==> src/rtl/reg_load_arbiter.sv <==
// Two-requester round-robin arbiter that loads a shared register through an
// IDLE -> LOAD -> ACK handshake, with saturating completion counter.
module reg_load_arbiter #(
  parameter int width = 1
) (
  input  logic             CLK,
  input  logic             RST,
  input  logic             REQ0,
  input  logic [width-1:0] DATA0,
  input  logic             REQ1,
  input  logic [width-1:0] DATA1,
  output logic [width-1:0] DATA_OUT,
  output logic             LOAD,
  output logic             ACK0,
  output logic             ACK1,
  output logic             BUSY,
  output logic             LAST,
  output logic [7:0]       COUNT
);

  typedef enum logic [1:0] {S_IDLE, S_LOAD, S_ACK} state_t;

  state_t           state_q, state_d;
  logic             grant_q, grant_d;
  logic             last_q, last_d;
  logic [width-1:0] data_q, data_d;
  logic [7:0]       count_q, count_d;

  always_comb begin
    state_d = state_q;
    grant_d = grant_q;
    last_d  = last_q;
    data_d  = data_q;
    count_d = count_q;
    case (state_q)
      S_IDLE: begin
        if (REQ0 || REQ1) begin
          // On a tie the requester not served last wins.
          grant_d = (REQ0 && REQ1) ? ~last_q : REQ1;
          data_d  = grant_d ? DATA1 : DATA0;
          state_d = S_LOAD;
        end
      end
      S_LOAD: state_d = S_ACK;
      S_ACK: begin
        state_d = S_IDLE;
        last_d  = grant_q;
        if (count_q != 8'hFF) count_d = count_q + 8'd1;
      end
      default: state_d = S_IDLE;
    endcase
  end

  always_ff @(posedge CLK or posedge RST) begin
    if (RST) begin
      state_q <= S_IDLE;
      grant_q <= 1'b0;
      last_q  <= 1'b1;
      data_q  <= '0;
      count_q <= 8'd0;
    end else begin
      state_q <= state_d;
      grant_q <= grant_d;
      last_q  <= last_d;
      data_q  <= data_d;
      count_q <= count_d;
    end
  end

  // Strobes decode purely from registered state so they are glitch-free.
  assign DATA_OUT = data_q;
  assign LOAD     = (state_q == S_LOAD);
  assign ACK0     = (state_q == S_ACK) && !grant_q;
  assign ACK1     = (state_q == S_ACK) &&  grant_q;
  assign BUSY     = (state_q != S_IDLE);
  assign LAST     = last_q;
  assign COUNT    = count_q;

endmodule

==> config.mk <==
export PLATFORM = ihp-sg13g2
export DESIGN_NAME = reg_load_arbiter
export DESIGN_NICKNAME = d
export VERILOG_FILES = /design/src/rtl/reg_load_arbiter.sv
export SDC_FILE = /design/constraint.sdc
export NUM_CORES = 1
export LEC_CHECK = 0
export ABC_CLOCK_PERIOD_IN_PS = 900
export BUFFER_PORTS_ARGS = -buffer_cell sg13g2_buf_2
export CORE_AREA = 18 18 81 84
export CTS_BUF_LIST = sg13g2_buf_16
export DETAILED_ROUTE_END_ITERATION = 6
export DIE_AREA = 0 0 99 102
export SETUP_SLACK_MARGIN = 0.5
export SLEW_MARGIN = 20
export SYNTH_ARGS = -nofsm -noshare
export SYNTH_HDL_FRONTEND = slang
export SYNTH_SLANG_ARGS = --single-unit
==> constraint.sdc <==
create_clock -name CLK -period 0.9 [get_ports CLK]
set_input_delay 0.135 -clock CLK [delete_from_list [all_inputs] [get_ports CLK]]
set_output_delay 0.135 -clock CLK [all_outputs]
set_load 0.02 [all_outputs]
==> flow_metrics.tcl, run 1 <==
set metrics [dict create \
    vias 648 \
    max_cap_violations 0 \
    crit_type "flip-flop to flip-flop" \
    cp_top_family "simple AND/OR/NAND/NOR gates" \
    synth-seq-cells 13 \
    worst_pin_slew_ns 0.165 \
    fp-row-count 17 \
    first_iter_violations 43 \
    cts_max_level 1 \
    drtAntennaViolNets 0 \
    drc_errors 0 \
    clock_sinks 13 \
    synth_seq_area_share_pct 54.1 \
    initial_core_util_pct 29.4 \
    crit_cells 3 \
    ctsHoldBuffers 0 \
    synth_mux_area_share_pct 9.24 \
    grt_pass1_wl_um 3810 \
    rsz0062_at_grt "yes" \
    crit_start "COUNT[2]$_DFFE_PP0P_" \
    fin_setup_tns_ns 0 \
    synthTopCellsByArea "dfrbpq_1 54%, mux2_1 9.2%, and2_1 5.4%" \
    core_region_area_um2 4010 \
    period_share_pct 92.2 \
    hold_viol_final 0 \
    timing.fmax_ghz 1.20 \
    n_tap_cell 0 \
    drv_slew 0 \
    drt-pass1-iter-count 4 \
    arrival_ns 0.84 \
    placed_cells 92 \
    end_kind "flip-flop" \
    ctsRootBufferMaster "buf_16" \
    cp-start-kind "flip-flop" \
    required_ns 0.91 \
    yosys_warnings 1 \
    wirelength_um 2640 \
    vias_per_cell 5.31 \
    power.total_w 0.00320 \
    syn_avg_cell_area_um2 16.8 \
    synth_compound_area_share_pct 8.17 \
    n_antenna_cell 0 \
    synth-simple-area-share_pct 25.3 \
    layout-drive-gt1-share_pct 45.9 \
    worstRegToRegCells 3 \
    grt_max_degree 9 \
    synth.largest_area_cell "dfrbpq_1" \
    die_w_um 99 \
    crit_buf_inv 0 \
    path_clk_slew_ns 0.02 \
    insertion_delay_ns 0.12 \
    hp-class "primary input to flip-flop" \
    finClkSkew_ns 0.000410 \
    nNetsFinal 129 \
    die-area_um2 10100 \
    p_leak_nw 147 \
    antenna_found_initial 0 \
    cpPeakStageDelay_ns 0.22 \
    finalSetupViolCount 0 \
    cts_made_buffers 3 \
    synth_top_area_share_pct 54.1 \
    synth_comb_area_leader "simple AND/OR/NAND/NOR gates" \
    clock_path_buffers 2 \
    ir_drop_uv 13700 \
    crit_fanout 7 \
    r2r-end "COUNT[5]$_DFFE_PP0P_" \
    stdcell_area_um2 1980 \
    syn_nets 76 \
    worstSetupEndpoint "COUNT[5]$_DFFE_PP0P_" \
    syn_to_final_growth_pct 67.8 \
    slew_headroom_pct 93.4 \
    layout.cells.non_filler 122 \
    gp_congestion 0.515 \
    reg2reg_from "COUNT[2]$_DFFE_PP0P_" \
    track_usage_pct 3.68 \
    synthesis.instances 70 \
    grt_pass1_vias 609 \
    portBuffers 19 \
    placed_area_um2 1400 \
    overflow 0 \
    chipHeight_um 102 \
    status "completed" \
    fin_crit_ns 0.830 \
    cp_cell_sequence "and2_2 > nand4_1 > mux2_1" \
    post-dp-hpwl_um 1690 \
    critPathSlowestCell "dfrbpq_2" \
    cts_tree "done" \
    synth_xor_area_share_pct 0 \
    pin_count 20 \
    wire_per_inst_um 21.7 \
    syn-cell-area_um2 1180 \
    pwr_density_cell_nw_per_um2 1620 \
    r2r_slack_ns 0.07 \
    synth_cell_types 15 \
    drv_fanout 0 \
]
[placed cells by master, fill, tap and decap left out, types with 2 or more instances in the layout]
master    Yosys  routed
or2_1         2       2
o21ai_1       6       6
and2_1        7       3
nor2b_1       4       4
buf_16        0       3
buf_8         0      14
dfrbpq_1     13       3
inv_1         7       5
nand3_1       5       5
inv_2         0       2
buf_1         0      16
buf_2         0      18
nand4_1       3       3
dfrbpq_2      0      10
mux2_1        6       6
and2_2        0       4
nand2_1       7       6
nor2_1        4       3
a21oi_1       3       2
[cells in the mapped netlist]
cell type and number:
dfrbpq_1 13, and2_1 7, inv_1 7, nand2_1 7
mux2_1 6, o21ai_1 6, nand3_1 5, nor2_1 4
nor2b_1 4, a21oi_1 3, nand4_1 3, or2_1 2
a221oi_1 1, nand2b_1 1, nor2b_2 1
[power breakdown]
group,switching (W),internal [W]
combinational,0.000522,0.000764
sequential,0.000151,0.00112
clock,0.000158,0.000488
total,0.000832,0.00237
[tightest hold or removal path, stage by stage]
cell	delay, ns
buf_2	0.06
o21ai_1	0.04
a21oi_1	0.05
[registers in the layout (all words and copies together) (netlist names)]
signal	cells
COUNT	8
DATA_OUT	1
LAST	1
grant_q	1
state_q	2
[repair_timing]
item	4_1_cts	5_1_grt
endpoints found under the setup margin	33	27
cloned	0	0
setup buffers	13	13
resized for setup	21	12
pin swaps	7	3
[metal layers]
metal | vias to the layer above | track usage (%) | wire length, um | part of all wire (%)
Metal5 | - | 0 | 0 | 0
Metal4 | 0 | 0 | 65 | 2.5
Metal3 | 12 | 6.21 | 1130 | 43
Metal2 | 286 | 8.74 | 1450 | 55
Metal1 | 350 | - | - | -
[how the worst min path moves through the flow]
stage | start | end | slack, ns | cells after the start
floorplan | REQ1 | grant_q$_DFFE_PP0P_ | 0.24 | 2
global placement | state_q[1]$_DFFE_PP0P_ | state_q[1]$_DFFE_PP0P_ | 0.25 | 1
detailed placement | state_q[1]$_DFFE_PP0P_ | state_q[1]$_DFFE_PP0P_ | 0.25 | 1
CTS | DATA0 | DATA_OUT$_DFFE_PP0P_ | 0.18 | 3
global route | DATA0 | DATA_OUT$_DFFE_PP0P_ | 0.21 | 3
finish | DATA0 | DATA_OUT$_DFFE_PP0P_ | 0.19 | 3
[area by class of cell]
cell class              count  area (um^2)
clock buffers               3          136
clock inverters             1         5.44
fillers                   235         2030
inverters                   7         47.2
multi-input cells          50          523
flip-flops and latches     13          655
repair buffers             48          610
[cells by family after synthesis]
kind of cell    after synthesis
compound gates               10
buf+inv                       7
flops                        13
mux                           6
simple gates                 34
[stage by stage]
| stage | setup slack (ns) | hold slack, ns | util (%) |
|---|---|---|---|
| 2_1_floorplan | 0.104 | 0.237 | - |
| 3_3_place_gp | 0.102 | 0.249 | 34.8 |
| 3_5_place_dp | 0.0600 | 0.252 | 34.8 |
| 4_1_cts | 0.0617 | 0.183 | 45.7 |
| 5_1_grt | 0.00939 | 0.209 | 49.3 |
| 6_report | 0.0701 | 0.193 | 49.3 |
No activity file was read; power rests on OpenSTA's default activity.
==> run 2: changes to the inputs <==
--- a/config.mk
+++ b/config.mk
@@ -5,7 +5,7 @@
 export SDC_FILE = /design/constraint.sdc
 export NUM_CORES = 1
 export LEC_CHECK = 0
-export ABC_CLOCK_PERIOD_IN_PS = 900
+export ABC_CLOCK_PERIOD_IN_PS = 800
 export BUFFER_PORTS_ARGS = -buffer_cell sg13g2_buf_2
 export CORE_AREA = 18 18 81 84
 export CTS_BUF_LIST = sg13g2_buf_16
==> constraint.sdc (replaced) <==
create_clock -name CLK -period 0.8 [get_ports CLK]
set_input_delay 0.12 -clock CLK [delete_from_list [all_inputs] [get_ports CLK]]
set_output_delay 0.12 -clock CLK [all_outputs]
set_load 0.02 [all_outputs]
==> flow_metrics.tcl, run 2 (synthesized netlist as in run 1, its figures left out) <==
set metrics [dict create \
    final_common_cell "buf_8" \
    drv_fanout 0 \
    pin_count 20 \
    track_usage_pct 3.69 \
    grt_pass1_wl_um 3900 \
    stdcell_area_um2 2200 \
    fin_crit_ns 0.839 \
    fp-row-count 17 \
    power.total_w 0.00386 \
    die-area_um2 10100 \
    pwr_density_cell_nw_per_um2 1760 \
    chipHeight_um 102 \
    arrival_ns 0.84 \
    p_comb_share_pct 44.3 \
    die_w_um 99 \
    initial_core_util_pct 29.4 \
    n_tap_cell 0 \
    cp-start-kind "flip-flop" \
    cts_made_buffers 3 \
    wirelength_um 2590 \
    post-dp-hpwl_um 1760 \
    p_sw_share_pct 24.8 \
    r2r_slack_ns -0.04 \
    antenna_found_initial 0 \
    wire_per_inst_um 22.3 \
    pwr-share-clk_pct 19.1 \
    layout-drive-gt1-share_pct 54.3 \
    timing.fmax_ghz 1.19 \
    overflow 0 \
    rsz0062_at_grt "yes" \
    insertion_delay_ns 0.12 \
    ir_drop_uv 14400 \
    status "finished, violations left" \
    ctsRootBufferMaster "buf_16" \
    fin_setup_tns_ns -0.139 \
    grt_pass1_vias 613 \
    clock_sinks 13 \
    gp_congestion 0.551 \
    finalSetupViolCount 8 \
    crit_fanout 4 \
    internal_power_w 0.00290 \
    drc_errors 0 \
    ff_latch_area_um2 659 \
    end_kind "flip-flop" \
    drtAntennaViolNets 0 \
    slew_headroom_pct 94.9 \
    nNetsFinal 123 \
    vias 629 \
    violations "setup timing" \
    syn_to_final_growth_pct 86.6 \
    power.share.sequential_pct 36.6 \
    placed_area_um2 1480 \
    finClkSkew_ns 0.000672 \
    hp-class "primary input to flip-flop" \
    crit_type "flip-flop to flip-flop" \
    required_ns 0.80 \
    hold_viol_final 0 \
    multi_input_area_um2 524 \
    grt_max_degree 8 \
    period_share_pct 105 \
    cts_tree "done" \
    n_antenna_cell 0 \
    vias_per_cell 5.42 \
    drv_slew 0 \
    cts_max_level 1 \
    nFillCells 213 \
    layout_common_cells "18 x buf_8, 14 x buf_2, 12 x dfrbpq_2, 8 x buf_16, 7 x nand2_1" \
    net-switching-power_w 0.000960 \
    worst_pin_slew_ns 0.129 \
    clock_path_buffers 2 \
    holdWs_ns 0.181 \
    largest_register_ffs 8 \
    setup_slack_ns -0.0395 \
    max_cap_violations 0 \
    portBuffers 19 \
    p_leak_nw 142 \
    path_clk_slew_ns 0.02 \
    drt-pass1-iter-count 4 \
    first_iter_violations 49 \
    core_region_area_um2 4010 \
]
-- run 2: changes by cell type in the layout (fill, tap and decap cells not counted), moves of 2 or more --
cell      delta
buf_2        -4
dfrbpq_2     +2
buf_16       +5
buf_8        +4
buf_1       -11
dfrbpq_1     -2
-- run 2: cell type report --
type | count | area share [%]
repair buffers | 42 | 37.1
flip-flops and latches | 13 | 30.0
multi-input cells | 50 | 23.9
clock buffers | 3 | 6.19
inverters | 7 | 2.64
clock inverters | 1 | 0.248
-- run 2: worst paths after layout --
kind,startpoint,end,cells past startpoint
hold reg to reg,state_q[0]$_DFFE_PP0P_,state_q[1]$_DFFE_PP0P_,1
setup reg to reg,state_q[1]$_DFFE_PP0P_,COUNT[6]$_DFFE_PP0P_,5
max in group asynchronous,RST,COUNT[0]$_DFFE_PP0P_,3
setup / recovery,state_q[1]$_DFFE_PP0P_,COUNT[6]$_DFFE_PP0P_,5
min in group asynchronous,RST,COUNT[4]$_DFFE_PP0P_,2
hold / removal,DATA0,DATA_OUT$_DFFE_PP0P_,3
-- run 2: power by group through the flow --
stage	Clock [W]	Combinational [W]	Sequential [W]
after global placement	0	0.000907	0.00139
after detailed placement	0	0.000910	0.00140
after floorplan	0	0.000452	0.00149
after global routing	0.000770	0.00182	0.00144
final	0.000738	0.00171	0.00141
after CTS	0.000750	0.00153	0.00140
-- run 2: per-layer routing --
| layer | global-route usage [%] | wire, um | part of all wire, % | up-vias |
|---|---|---|---|---|
| Metal5 | 0 | 0 | 0 | - |
| Metal4 | 0 | 122 | 4.7 | 0 |
| Metal1 | - | - | - | 343 |
| Metal2 | 9.50 | 1420 | 55 | 268 |
| Metal3 | 5.65 | 1050 | 41 | 18 |
-- run 2: timing repair --
item / in CTS / in global routing
gates resized for setup: 38 / 12
hold buffers: 0 / 0
setup endpoints to repair: 34 / 31
setup buffers: 8 / 4
pin swaps: 3 / 3
-- run 2: critical path, stage by stage, from the launching register on --
cell	delay, ns
dfrbpq_2	0.18
nor2b_2	0.11
buf_2	0.10
buf_2	0.08
nand4_1	0.10
mux2_1	0.16
-- run 2: metrics by stage --
step / setup WS [ns] / std cells / util [%]
floorplan: 0.00407 / 70 / -
global placement: 0.0149 / 100 / 36.9
detailed placement: -0.0124 / 100 / 36.9
CTS: -0.0207 / 112 / 51.8
global route: -0.0928 / 116 / 54.8
finish: -0.0395 / 116 / 54.8
